`src/rtl/cmult_pkg.sv`:
```
// Shared helpers for cmult_pipe: component slicing, round-half-up/saturate, pipeline latency.
package cmult_pkg;

  localparam int unsigned PIPE_LAT = 3;
  localparam int unsigned CMAX_W   = 64;
  localparam int unsigned ACC_W    = 2*CMAX_W + 4;

  typedef logic [CMAX_W-1:0]       comp_t;
  typedef logic [2*CMAX_W-1:0]     pair_t;
  typedef logic signed [ACC_W-1:0] acc_t;

  typedef struct packed {
    logic  ovf;
    comp_t val;
  } rs_t;

  function automatic comp_t comp_mask(input int unsigned w);
    comp_t m;
    m = '1;
    return m >> (CMAX_W - w);
  endfunction

  // Packing is {real, imag}; each helper returns the w-bit component zero-extended.
  function automatic comp_t cplx_re(input pair_t p, input int unsigned w);
    pair_t s;
    s = p >> w;
    return s[CMAX_W-1:0] & comp_mask(w);
  endfunction

  function automatic comp_t cplx_im(input pair_t p, input int unsigned w);
    return p[CMAX_W-1:0] & comp_mask(w);
  endfunction

  // Round half toward +inf at frac_w, then clamp to the signed data_w range.
  function automatic rs_t round_sat(input acc_t x, input int unsigned data_w,
                                    input int unsigned frac_w);
    acc_t r;
    acc_t hi;
    acc_t lo;
    rs_t  res;
    r = x;
    if (frac_w > 0)
      r = (x + (acc_t'(1) <<< (frac_w - 1))) >>> frac_w;
    hi = (acc_t'(1) <<< (data_w - 1)) - acc_t'(1);
    lo = -(acc_t'(1) <<< (data_w - 1));
    res.ovf = 1'b0;
    if (r > hi) begin
      res.val = hi[CMAX_W-1:0];
      res.ovf = 1'b1;
    end else if (r < lo) begin
      res.val = lo[CMAX_W-1:0];
      res.ovf = 1'b1;
    end else begin
      res.val = r[CMAX_W-1:0];
    end
    return res;
  endfunction

endpackage

```
`src/rtl/cmult_round_sat.sv`:
```
// Combinational round-half-up plus saturate for one complex component, with clamp flag.
module cmult_round_sat
  import cmult_pkg::*;
#(
  parameter int unsigned DATA_W = 16,
  parameter int unsigned FRAC_W = 15,
  parameter int unsigned SUM_W  = 2*DATA_W + 2
) (
  input  logic signed [SUM_W-1:0] sum,
  output logic        [DATA_W-1:0] res,
  output logic                     ovf
);

  rs_t  rs;
  logic unused_hi;

  always_comb begin
    rs = round_sat(acc_t'(sum), DATA_W, FRAC_W);
  end

  assign res       = rs.val[DATA_W-1:0];
  assign ovf       = rs.ovf;
  assign unused_hi = ^rs.val[CMAX_W-1:DATA_W];

endmodule

```
`src/rtl/cmult_pipe.sv`:
```
// Pipelined fixed-point complex multiplier (a*b or a*conj(b)), 3-cycle latency, full-pipeline stall.
// Define CMULT_GAUSS3_EN to build stage 2 with the 3-multiplier Gauss form (bit-exact with the default).
module cmult_pipe
  import cmult_pkg::*;
#(
  parameter int unsigned DATA_W = 16,
  parameter int unsigned FRAC_W = 15
) (
  input  logic                clk,
  input  logic                rst_n,
  input  logic                in_valid,
  output logic                in_ready,
  input  logic [2*DATA_W-1:0] in_a,
  input  logic [2*DATA_W-1:0] in_b,
  input  logic                in_conj,
  output logic                out_valid,
  input  logic                out_ready,
  output logic [2*DATA_W-1:0] out_data,
  output logic                out_ovf
);

  localparam int unsigned PROD_W = 2*DATA_W + 1;
  localparam int unsigned SUM_W  = 2*DATA_W + 2;

  logic adv;
  assign adv      = !out_valid || out_ready;
  assign in_ready = adv;

  comp_t a_re_w, a_im_w, b_re_w, b_im_w;
  logic  unused_hi;
  assign a_re_w    = cplx_re(pair_t'(in_a), DATA_W);
  assign a_im_w    = cplx_im(pair_t'(in_a), DATA_W);
  assign b_re_w    = cplx_re(pair_t'(in_b), DATA_W);
  assign b_im_w    = cplx_im(pair_t'(in_b), DATA_W);
  assign unused_hi = ^{a_re_w[CMAX_W-1:DATA_W], a_im_w[CMAX_W-1:DATA_W],
                       b_re_w[CMAX_W-1:DATA_W], b_im_w[CMAX_W-1:DATA_W]};

  logic signed [DATA_W-1:0] a_re, a_im, b_re;
  logic signed [DATA_W:0]   b_im_x, b_imc;
  assign a_re   = a_re_w[DATA_W-1:0];
  assign a_im   = a_im_w[DATA_W-1:0];
  assign b_re   = b_re_w[DATA_W-1:0];
  // One extra bit keeps -(-2^(DATA_W-1)) exact.
  assign b_im_x = {b_im_w[DATA_W-1], b_im_w[DATA_W-1:0]};
  assign b_imc  = in_conj ? -b_im_x : b_im_x;

  logic v1, v2;
  always_ff @(posedge clk or negedge rst_n) begin
    if (!rst_n) begin
      v1 <= 1'b0;
      v2 <= 1'b0;
    end else if (adv) begin
      v1 <= in_valid;
      v2 <= v1;
    end
  end

  logic signed [SUM_W-1:0] sum_re, sum_im;
  logic signed [DATA_W-1:0] s1_ar, s1_ai, s1_br;

`ifdef CMULT_GAUSS3_EN
  logic signed [DATA_W+1:0] s1_sa, s1_db, s1_sb;
  logic signed [SUM_W-1:0]  k1, k2, k3;

  always_ff @(posedge clk or negedge rst_n) begin
    if (!rst_n) begin
      s1_ar <= '0; s1_ai <= '0; s1_br <= '0;
      s1_sa <= '0; s1_db <= '0; s1_sb <= '0;
    end else if (adv) begin
      s1_ar <= a_re;
      s1_ai <= a_im;
      s1_br <= b_re;
      s1_sa <= (DATA_W+2)'(a_re) + (DATA_W+2)'(a_im);
      s1_db <= (DATA_W+2)'(b_imc) - (DATA_W+2)'(b_re);
      s1_sb <= (DATA_W+2)'(b_re) + (DATA_W+2)'(b_imc);
    end
  end

  // Products are wrapped to SUM_W; the recombined sums are exact because the true results fit.
  always_ff @(posedge clk or negedge rst_n) begin
    if (!rst_n) begin
      k1 <= '0; k2 <= '0; k3 <= '0;
    end else if (adv) begin
      k1 <= SUM_W'(s1_br) * SUM_W'(s1_sa);
      k2 <= SUM_W'(s1_ar) * SUM_W'(s1_db);
      k3 <= SUM_W'(s1_ai) * SUM_W'(s1_sb);
    end
  end

  assign sum_re = k1 - k3;
  assign sum_im = k1 + k2;
`else
  logic signed [DATA_W:0]   s1_bi;
  logic signed [PROD_W-1:0] p_rr, p_ii, p_ri, p_ir;

  always_ff @(posedge clk or negedge rst_n) begin
    if (!rst_n) begin
      s1_ar <= '0; s1_ai <= '0; s1_br <= '0; s1_bi <= '0;
    end else if (adv) begin
      s1_ar <= a_re;
      s1_ai <= a_im;
      s1_br <= b_re;
      s1_bi <= b_imc;
    end
  end

  always_ff @(posedge clk or negedge rst_n) begin
    if (!rst_n) begin
      p_rr <= '0; p_ii <= '0; p_ri <= '0; p_ir <= '0;
    end else if (adv) begin
      p_rr <= PROD_W'(s1_ar) * PROD_W'(s1_br);
      p_ii <= PROD_W'(s1_ai) * PROD_W'(s1_bi);
      p_ri <= PROD_W'(s1_ar) * PROD_W'(s1_bi);
      p_ir <= PROD_W'(s1_ai) * PROD_W'(s1_br);
    end
  end

  assign sum_re = SUM_W'(p_rr) - SUM_W'(p_ii);
  assign sum_im = SUM_W'(p_ri) + SUM_W'(p_ir);
`endif

  logic [DATA_W-1:0] rs_re, rs_im;
  logic              ovf_re, ovf_im;

  cmult_round_sat #(.DATA_W(DATA_W), .FRAC_W(FRAC_W), .SUM_W(SUM_W)) u_rs_re (
    .sum (sum_re),
    .res (rs_re),
    .ovf (ovf_re)
  );

  cmult_round_sat #(.DATA_W(DATA_W), .FRAC_W(FRAC_W), .SUM_W(SUM_W)) u_rs_im (
    .sum (sum_im),
    .res (rs_im),
    .ovf (ovf_im)
  );

  // Bubbles clear out_valid but leave the last result on out_data.
  always_ff @(posedge clk or negedge rst_n) begin
    if (!rst_n) begin
      out_valid <= 1'b0;
      out_data  <= '0;
      out_ovf   <= 1'b0;
    end else if (adv) begin
      out_valid <= v2;
      if (v2) begin
        out_data <= {rs_re, rs_im};
        out_ovf  <= ovf_re | ovf_im;
      end
    end
  end

endmodule

```
`config.mk`:
```
export PLATFORM = asap7
export DESIGN_NAME = cmult_pipe
export DESIGN_NICKNAME = d
export VERILOG_FILES = /design/src/rtl/cmult_pkg.sv /design/src/rtl/cmult_round_sat.sv /design/src/rtl/cmult_pipe.sv
export SDC_FILE = /design/constraint.sdc
export NUM_CORES = 2
export LEC_CHECK = 0
export BUFFER_PORTS_ARGS = -buffer_cell BUFx4_ASAP7_75t_R
export CORE_ASPECT_RATIO = 0.7
export CORE_MARGIN = 0.75
export CORE_UTILIZATION = 35
export CORNER = BC
export DETAILED_ROUTE_END_ITERATION = 8
export GPL_TIMING_DRIVEN = 0
export PLACE_DENSITY = 0.64
export REMOVE_ABC_BUFFERS = 1
export SLEW_MARGIN = 10
export SYNTH_ARGS = -nofsm -noshare
export SYNTH_HDL_FRONTEND = slang
export SYNTH_SLANG_ARGS = --single-unit
```
`constraint.sdc`:
```
# times in ps, capacitances in fF
create_clock -name clk -period 2510 [get_ports clk]
set_input_delay 502 -clock clk [delete_from_list [all_inputs] [get_ports clk]]
set_output_delay 502 -clock clk [all_outputs]
set_load 5 [all_outputs]
```
`asap7_excerpts/config.mk`:
```
# Some lines of asap7/config.mk
# A value set with ?= is a default, which the design's own settings replace.
export DONT_USE_CELLS          = *x1p*_ASAP7* *xp*_ASAP7*
export DONT_USE_CELLS          += SDF* ICG*
export MIN_ROUTING_LAYER       ?= M2
export MIN_CLK_ROUTING_LAYER   ?= M4
export MAX_ROUTING_LAYER       ?= M7
```
`asap7_excerpts/tech.lef`:
```
# Some lines of asap7/lef/asap7_tech_1x_201209.lef
LAYER M1
  TYPE ROUTING ;
  DIRECTION VERTICAL ;
  PITCH 0.036 ;
  WIDTH 0.018 ;
END M1
LAYER M2
  TYPE ROUTING ;
  DIRECTION HORIZONTAL ;
  WIDTH 0.018 ;
  PITCH 0.045 0.036 ;
END M2
LAYER M3
  TYPE ROUTING ;
  DIRECTION VERTICAL ;
  PITCH 0.036 ;
  WIDTH 0.018 ;
END M3
LAYER M4
  TYPE ROUTING ;
  DIRECTION HORIZONTAL ;
  PITCH 0.048 ;
  WIDTH 0.024 ;
END M4
LAYER M5
  TYPE ROUTING ;
  DIRECTION VERTICAL ;
  PITCH 0.048 ;
  WIDTH 0.024 ;
END M5
LAYER M6
  TYPE ROUTING ;
  DIRECTION HORIZONTAL ;
  PITCH 0.064 ;
  WIDTH 0.032 ;
END M6
LAYER M7
  TYPE ROUTING ;
  DIRECTION VERTICAL ;
  PITCH 0.064 ;
  WIDTH 0.032 ;
  TYPE ROUTING ;
  DIRECTION VERTICAL ;
END M7
# Some lines of asap7/lef/asap7sc7p5t_28_R_1x_220121a.lef
SITE asap7sc7p5t
  CLASS CORE ;
  SIZE 0.054 BY 0.270 ;
END asap7sc7p5t
```
`asap7_excerpts/setRC.tcl`:
```
# Some lines of asap7/setRC.tcl
# kohm/um and fF/um, for estimates until the routed wires are extracted.
set_layer_rc -layer M2 -resistance 4.62311E-02 -capacitance 1.84542E-01
set_layer_rc -layer M3 -resistance 3.63251E-02 -capacitance 1.53955E-01
set_layer_rc -layer M4 -resistance 2.03083E-02 -capacitance 1.89434E-01
set_layer_rc -layer M5 -resistance 1.93005E-02 -capacitance 1.71593E-01
set_layer_rc -layer M6 -resistance 1.18619E-02 -capacitance 1.76146E-01
set_layer_rc -layer M7 -resistance 1.25311E-02 -capacitance 1.47030E-01
set_wire_rc -signal -resistance 3.23151E-02 -capacitance 1.73323E-01
set_wire_rc -clock -resistance 5.13971E-02 -capacitance 1.44549E-01
```
`asap7_excerpts/cells.lib`:
```
/* Excerpt of the cell library that the flow read, with its values unchanged. It holds, for a
   selection of cell families, the type with the most instances after synthesis. Some cells of the
   worst setup path after layout are included. Some of that path's arcs have their delay table, with
   only the index points near the path's slews and loads. The other tables are samples, cut to their
   first index points. All files have the units and conditions of the first. Other cells, attributes
   and tables are omitted. */
/* asap7/lib/NLDM/asap7sc7p5t_INVBUF_RVT_FF_nldm_220122.lib.gz */
library (asap7sc7p5t_INVBUF_RVT_FF_nldm_211120) {
  delay_model : table_lookup;
  capacitive_load_unit (1,ff);
  leakage_power_unit : "1pW";
  time_unit : "1ps";
  voltage_unit : "1V";
  nom_temperature : 0;
  nom_voltage : 0.77;
  operating_conditions (PVT_0P77V_0C) {
    process : 1;
    temperature : 0;
    voltage : 0.77;
  }
  lu_table_template (delay_template_7x7_x1) {
    variable_1 : input_net_transition;
    variable_2 : total_output_net_capacitance;
  }
  cell (BUFx16f_ASAP7_75t_R) {
    area : 0.32076;
    pin (Y) {
      direction : output;
      function : "A";
      timing () {
        related_pin : "A";
        timing_sense : positive_unate;
        timing_type : combinational;
        cell_fall (delay_template_7x7_x1) {
          index_1 ("20, 40, 80, 160");
          index_2 ("11.52, 23.04, 46.08, 92.16, 184.32");
          values ( \
            "20.2969, 22.8944, 27.3679, 35.5631, 51.3847", \
            "25.4701, 28.1617, 32.7089, 40.966, 56.8018", \
            "32.6718, 35.5343, 40.2297, 48.6164, 64.4996", \
            "42.729, 45.7778, 50.755, 59.3218, 75.3226" \
          );
        }
      }
    }
    pin (A) {
      direction : input;
      capacitance : 2.5975;
    }
  }
  cell (BUFx2_ASAP7_75t_R) {
    area : 0.0729;
    leakage_power () {
      value : 86.9786;
    }
    pin (Y) {
      direction : output;
      function : "A";
    }
    pin (A) {
      direction : input;
      capacitance : 0.577042;
    }
  }
  cell (BUFx4_ASAP7_75t_R) {
    area : 0.10206;
    pin (Y) {
      direction : output;
      function : "A";
      timing () {
        related_pin : "A";
        timing_sense : positive_unate;
        timing_type : combinational;
        cell_fall (delay_template_7x7_x1) {
          index_1 ("5, 10, 20, 40, 80, 160, 320");
          index_2 ("2.88, 5.76, 11.52");
          values ( \
            "18.9473, 21.5124, 25.7711", \
            "20.4529, 23.065, 27.3391", \
            "23.9217, 26.5185, 30.7907", \
            "30.1347, 32.7855, 37.0947", \
            "38.9961, 41.8456, 46.309", \
            "51.3636, 54.4924, 59.4302", \
            "68.7158, 72.2414, 77.7109" \
          );
        }
      }
    }
    pin (A) {
      direction : input;
      capacitance : 0.581966;
    }
  }
  cell (INVx1_ASAP7_75t_R) {
    area : 0.04374;
    leakage_power () {
      value : 32.6162;
    }
    pin (Y) {
      direction : output;
      function : "!A";
    }
    pin (A) {
      direction : input;
      capacitance : 0.683716;
    }
  }
  cell (INVx3_ASAP7_75t_R) {
    area : 0.0729;
    pin (Y) {
      direction : output;
      function : "!A";
      timing () {
        related_pin : "A";
        timing_sense : negative_unate;
        timing_type : combinational;
        cell_fall (delay_template_7x7_x1) {
          index_1 ("10, 20, 40");
          index_2 ("11.52, 23.04, 46.08");
          values ( \
            "13.435, 22.4194, 40.3153", \
            "16.7122, 25.6521, 43.4184", \
            "21.7159, 32.1808, 49.7489" \
          );
        }
      }
    }
    pin (A) {
      direction : input;
      capacitance : 1.95945;
    }
  }
}
/* asap7/lib/NLDM/asap7sc7p5t_SIMPLE_RVT_FF_nldm_211120.lib.gz */
library (asap7sc7p5t_SIMPLE_RVT_FF_nldm_250407) {
  lu_table_template (delay_template_7x7) {
    variable_1 : input_net_transition;
    variable_2 : total_output_net_capacitance;
  }
  power_lut_template (power_template_7x7) {
    variable_1 : input_transition_time;
    variable_2 : total_output_net_capacitance;
  }
  cell (FAx1_ASAP7_75t_R) {
    area : 0.20412;
    cell_leakage_power : 145.43;
    leakage_power () {
      value : 145.43;
    }
    pin (CON) {
      direction : output;
      function : "(!A * !B) + (!A * !CI) + (!B * !CI)";
      internal_power () {
        related_pin : "CI";
        rise_power (power_template_7x7) {
          index_1 ("5, 10");
          index_2 ("0.72, 1.44");
          values ( \
            "0.563796, 0.567679", \
            "0.555499, 0.561588" \
          );
        }
      }
    }
    pin (SN) {
      direction : output;
      function : "(A * B * !CI) + (A * !B * CI) + (!A * B * CI) + (!A * !B * !CI)";
    }
    pin (A) {
      direction : input;
      capacitance : 2.04328;
    }
    pin (B) {
      direction : input;
      capacitance : 2.24198;
    }
    pin (CI) {
      direction : input;
      capacitance : 1.65129;
    }
  }
  cell (NOR2x1_ASAP7_75t_R) {
    area : 0.08748;
    cell_leakage_power : 45.8729;
    leakage_power () {
      value : 45.8729;
    }
    pin (Y) {
      direction : output;
      function : "(!A * !B)";
      internal_power () {
        related_pin : "B";
        rise_power (power_template_7x7) {
          index_1 ("5, 10, 20");
          index_2 ("0.72, 1.44");
          values ( \
            "0.582777, 0.596245", \
            "0.567803, 0.578972", \
            "0.565157, 0.570824" \
          );
        }
      }
    }
    pin (A) {
      direction : input;
      capacitance : 1.08944;
    }
    pin (B) {
      direction : input;
      capacitance : 1.10419;
    }
  }
  cell (NOR2x2_ASAP7_75t_R) {
    area : 0.1458;
    pin (Y) {
      direction : output;
      function : "(!A * !B)";
      timing () {
        related_pin : "B";
        timing_sense : negative_unate;
        timing_type : combinational;
        cell_rise (delay_template_7x7) {
          index_1 ("10, 20, 40");
          index_2 ("5.76, 11.52, 23.04");
          values ( \
            "13.4041, 20.9057, 35.7729", \
            "16.54, 24.08, 38.9748", \
            "21.14, 30.3126, 45.4381" \
          );
        }
      }
    }
    pin (A) {
      direction : input;
      capacitance : 2.10831;
    }
    pin (B) {
      direction : input;
      capacitance : 2.22658;
    }
  }
  cell (XNOR2x2_ASAP7_75t_R) {
    area : 0.16038;
    cell_leakage_power : 154.365;
    leakage_power () {
      value : 154.365;
    }
    pin (Y) {
      direction : output;
      function : "(A * B) + (!A * !B)";
    }
    pin (A) {
      direction : input;
      capacitance : 1.08224;
    }
    pin (B) {
      direction : input;
      capacitance : 1.01434;
    }
  }
}
```
Cells and area after synthesis, for the excerpt's cell types
{"lib_cell": "INVx1", "n": 1665, "area_um2": 72.827}
{"lib_cell": "NOR2x1", "n": 1160, "area_um2": 101.477}
{"lib_cell": "FAx1", "n": 953, "area_um2": 194.526}
{"lib_cell": "XNOR2x2", "n": 431, "area_um2": 69.124}
{"lib_cell": "BUFx2", "n": 362, "area_um2": 26.390}
{"lib_cell": "other types (42)", "n": 2400, "area_um2": 325.776}
{"lib_cell": "all cells", "n": 6971, "area_um2": 790.119}

Cell delays on the worst setup path of the routed design
With extracted wires. A load is pins plus wire; the timer also models wire resistance, so a delay can differ from the table's value at that load.
{"block": "layout_path_start", "kind": "input to output", "port_arrival_ps": 502.0}
{"lib_cell": "BUFx4", "pins": "A->Y", "edge_in_out": "fall->fall", "wire_delay_in_ps": 0.3, "input_transition_ps": 0.9, "fanout": 4, "load_cap_fF": 6.49, "arc_delay_ps": 20.4}
{"lib_cell": "NOR2x2", "pins": "B->Y", "edge_in_out": "fall->rise", "wire_delay_in_ps": 1.4, "input_transition_ps": 15.1, "fanout": 13, "load_cap_fF": 16.52, "arc_delay_ps": 27.8}
{"lib_cell": "BUFx16f", "pins": "A->Y", "edge_in_out": "rise->rise", "wire_delay_in_ps": 1.1, "input_transition_ps": 61.0, "fanout": 25, "load_cap_fF": 27.35, "arc_delay_ps": 26.5}
{"lib_cell": "BUFx16f", "pins": "A->Y", "edge_in_out": "rise->rise", "wire_delay_in_ps": 7.7, "input_transition_ps": 31.3, "fanout": 38, "load_cap_fF": 36.10, "arc_delay_ps": 22.6}
{"lib_cell": "INVx3", "pins": "A->Y", "edge_in_out": "rise->fall", "wire_delay_in_ps": 4.5, "input_transition_ps": 26.3, "fanout": 11, "load_cap_fF": 13.42, "arc_delay_ps": 18.2}
{"lib_cell": "BUFx16f", "pins": "A->Y", "edge_in_out": "fall->fall", "wire_delay_in_ps": 0.7, "input_transition_ps": 30.2, "fanout": 45, "load_cap_fF": 45.47, "arc_delay_ps": 22.7}
{"lib_cell": "BUFx16f", "pins": "A->Y", "edge_in_out": "fall->fall", "wire_delay_in_ps": 15.1, "input_transition_ps": 53.5, "fanout": 45, "load_cap_fF": 44.64, "arc_delay_ps": 28.6}
{"lib_cell": "BUFx16f", "pins": "A->Y", "edge_in_out": "fall->fall", "wire_delay_in_ps": 23.7, "input_transition_ps": 77.3, "fanout": 46, "load_cap_fF": 49.17, "arc_delay_ps": 31.4}
{"lib_cell": "BUFx4", "pins": "A->Y", "edge_in_out": "fall->fall", "wire_delay_in_ps": 46.1, "input_transition_ps": 145.8, "fanout": 1, "load_cap_fF": 5.11, "arc_delay_ps": 51.4}
{"block": "layout_capture", "t_arrival_ps": 852.5, "required_time_ps": 2008.0, "setup_slack_ps": 1155.5}

==> results.json <==
{
  "ctsHoldBuffers": 0,
  "clkSinkCount": 231,
  "avgSynthCellArea_um2": 0.113,
  "wl_mm": 17.5,
  "cts_tree": "built",
  "finalSetupViolCount": 0,
  "clk_pin_slew_ps": 14,
  "dieArea_um2": 2400,
  "tightestPinTransition_ps": 245,
  "whs_path_depth": 1,
  "fin_tns_setup_ps": 0,
  "crit_path_start_kind": "input pin",
  "cp.arrival_ps": 853,
  "ys_ff_latch": 231,
  "synthArstFlopShare": 1.00,
  "overflow": 0,
  "ys.flop_type": "DFFASRHQNx1",
  "seq_area_frac_synth": 0.111,
  "drc": 0,
  "max_freq_mhz": 738,
  "rsz0062_at_grt": "false",
  "crit_path_frequent_cell": "BUFx16f",
  "portBuffers": 103,
  "gp_congestion": 0.586,
  "min_period_ps": 1354,
  "r2r_setup_slack_ps": 1459,
  "finalMaxSlewViolations": 0,
  "via_per_inst": 7.01,
  "area_growth_pct": 7.04,
  "period_share": 0.540,
  "cts_made_buffers": 16,
  "syn_area_um2": 790,
  "slowest_delay_ps": 51,
  "finalHoldViolCount": 0,
  "diodes": 0,
  "yosysWarnings": 1,
  "wire_per_inst_um": 2.30,
  "drtPass1Iterations": 5,
  "path_max_fanout": 46,
  "cts_root_buf": "BUFx16f",
  "clk_latency_ps": 70,
  "ctsResizeCount": 0,
  "timing.slew.headroom": 0.235,
  "worstReg2RegStart": "s1_ai[4]$_DFFE_PN0P_",
  "worst_setup_path_end_kind": "output port",
  "crit_chain": "BUFx4, NOR2x2, BUFx16f, BUFx16f, INVx3, BUFx16f, BUFx16f, BUFx16f, BUFx4",
  "path_class": "input pin to output port",
  "drt_iter0_drc": 1419,
  "grt_pass1_vias": 50733,
  "final_cell_mix": "INVx1 (1,664), NOR2x1 (1,159), FAx1 (953)",
  "detail-route-antenna-nets": 0,
  "outcome": "complete, no violations",
  "hold_path_class": "register to register",
  "die_h_um": 41.3,
  "r2r-end": "p_ir[30]$_DFFE_PN0P_",
  "start_util": 0.351,
  "clk_path_buf_depth": 3,
  "required_ps": 2008,
  "max_cap_viol_count": 0,
  "slowest_stage": "BUFx4",
  "critPathCapture": "in_ready",
  "worst_slack_ps": 1156,
  "dp_hpwl_mm": 15.3,
  "ys_types": 47,
  "whs_ps": 38.0,
  "io_pins": 104,
  "die_w_um": 58.3,
  "finalClockSkew_ps": 10.1,
  "crit_start": "out_ready",
  "syn_inst": 6971,
  "grt_start_max_net_pins": 89,
  "final_common_cell": "INVx1",
  "cts_setup_buffers": 0,
  "vias": 53206,
  "grtUsageTotal": 0.0887,
  "grt_pass1_wl_mm": 27.5,
  "place_ws_ps": 1198,
  "placement_rows": 147,
  "reg2reg_depth": 29,
  "finalNetCount": 8156,
  "core_um2": 2250,
  "cts_max_level": 1,
  "drive_gt1_frac": 0.277
}
synthesized netlist by cell type (4+ instances only):
cell type | n | area (µm²)
OR5x1 | 4 | 0.467
AOI21x1 | 58 | 6.77
OA211x2 | 53 | 6.18
OR3x1 | 152 | 13.3
AO221x1 | 21 | 3.06
AND3x1 | 65 | 5.69
OR2x2 | 225 | 19.7
NOR2x1 | 1160 | 101
NAND2x1 | 187 | 16.4
INVx1 | 1665 | 72.8
OA22x2 | 11 | 1.60
OAI21x1 | 44 | 5.13
XNOR2x2 | 431 | 69.1
OA31x2 | 7 | 1.53
OA21x2 | 215 | 21.9
AND2x2 | 234 | 20.5
AOI211x1 | 9 | 1.57
AO32x1 | 14 | 1.63
XOR2x2 | 271 | 43.5
OAI22x1 | 7 | 1.02
AND4x1 | 18 | 1.84
AO22x1 | 11 | 1.44
FAx1 | 953 | 195
AO31x2 | 6 | 1.40
NAND3x1 | 10 | 1.60
NOR3x1 | 10 | 1.60
AO211x2 | 11 | 2.57
AO21x1 | 247 | 21.6
OR4x1 | 34 | 3.47
AOI22x1 | 21 | 3.06
AND5x1 | 9 | 1.05
OA222x2 | 5 | 0.875
DFFASRHQNx1 | 231 | 87.6
MAJx2 | 188 | 24.7
BUFx2 | 362 | 26.4
flip-flops by register name, summed over array words and instances (netlist names):
| signal | flops |
|---|---|
| s1_ai | 16 |
| out_ovf | 1 |
| v1 | 1 |
| v2 | 1 |
| s1_br | 16 |
| out_valid | 1 |
| p_rr | 32 |
| p_ri | 33 |
| s1_bi | 17 |
| p_ii | 33 |
| p_ir | 32 |
| s1_ar | 16 |
| out_data | 32 |
worst min path at each step:
stage | from | end | slack [ps]
detailed placement | out_data[11]$_DFFE_PN0P_ | out_data[11]$_DFFE_PN0P_ | 39
global route | out_data[10]$_DFFE_PN0P_ | out_data[10]$_DFFE_PN0P_ | 39
finish | v2$_DFFE_PN0P_ | out_valid$_DFFE_PN0P_ | 38
global placement | p_rr[0]$_DFFE_PN0P_ | p_rr[0]$_DFFE_PN0P_ | 38
floorplan | p_rr[0]$_DFFE_PN0P_ | p_rr[0]$_DFFE_PN0P_ | 37
CTS | out_data[11]$_DFFE_PN0P_ | out_data[11]$_DFFE_PN0P_ | 39
layout make-up:
class                   count  area [µm²]
clock buffers              21        7.79
tie cells                 231        10.1
clock inverters             6        1.52
flip-flops and latches    231        87.6
inverters                1666        72.9
well taps                 443        12.9
repair buffers            281        50.0
multi-input cells        4707         603
fillers                 10571        1410
worst max-delay path: cells and delay by family:
family,cells,cell delay [ps]
and+or+nand+nor,1,28
buffers and inverters,8,222
routing by layer:
metal	vias to the layer above	track usage	wire (µm)
M1	18663	-	-
M2	31023	0.224	6520
M3	3362	0.160	7660
M4	154	0.0455	3080
M5	4	0.00720	221
M6	0	0	0
M7	-	0	0
through the flow:
stage	util	cells	area, µm²
global placement	0.354	7381	797
detailed placement	0.370	7548	834
CTS	0.374	7575	844
finish	0.375	7586	846
global route	0.375	7586	846
floorplan	-	6835	773
cells by family after synthesis:
family,synth area share
AND/OR/NAND/NOR,0.237
buffers and inverters,0.126
adder cells (fa/ha/maj),0.277
AO/OA/AOI/OAI,0.106
XOR/XNOR,0.143
flip-flops,0.111
other,0.0000554
Power is not shown: default switching activity piles up to over one toggle a cycle in this logic, so the estimate is an artifact.
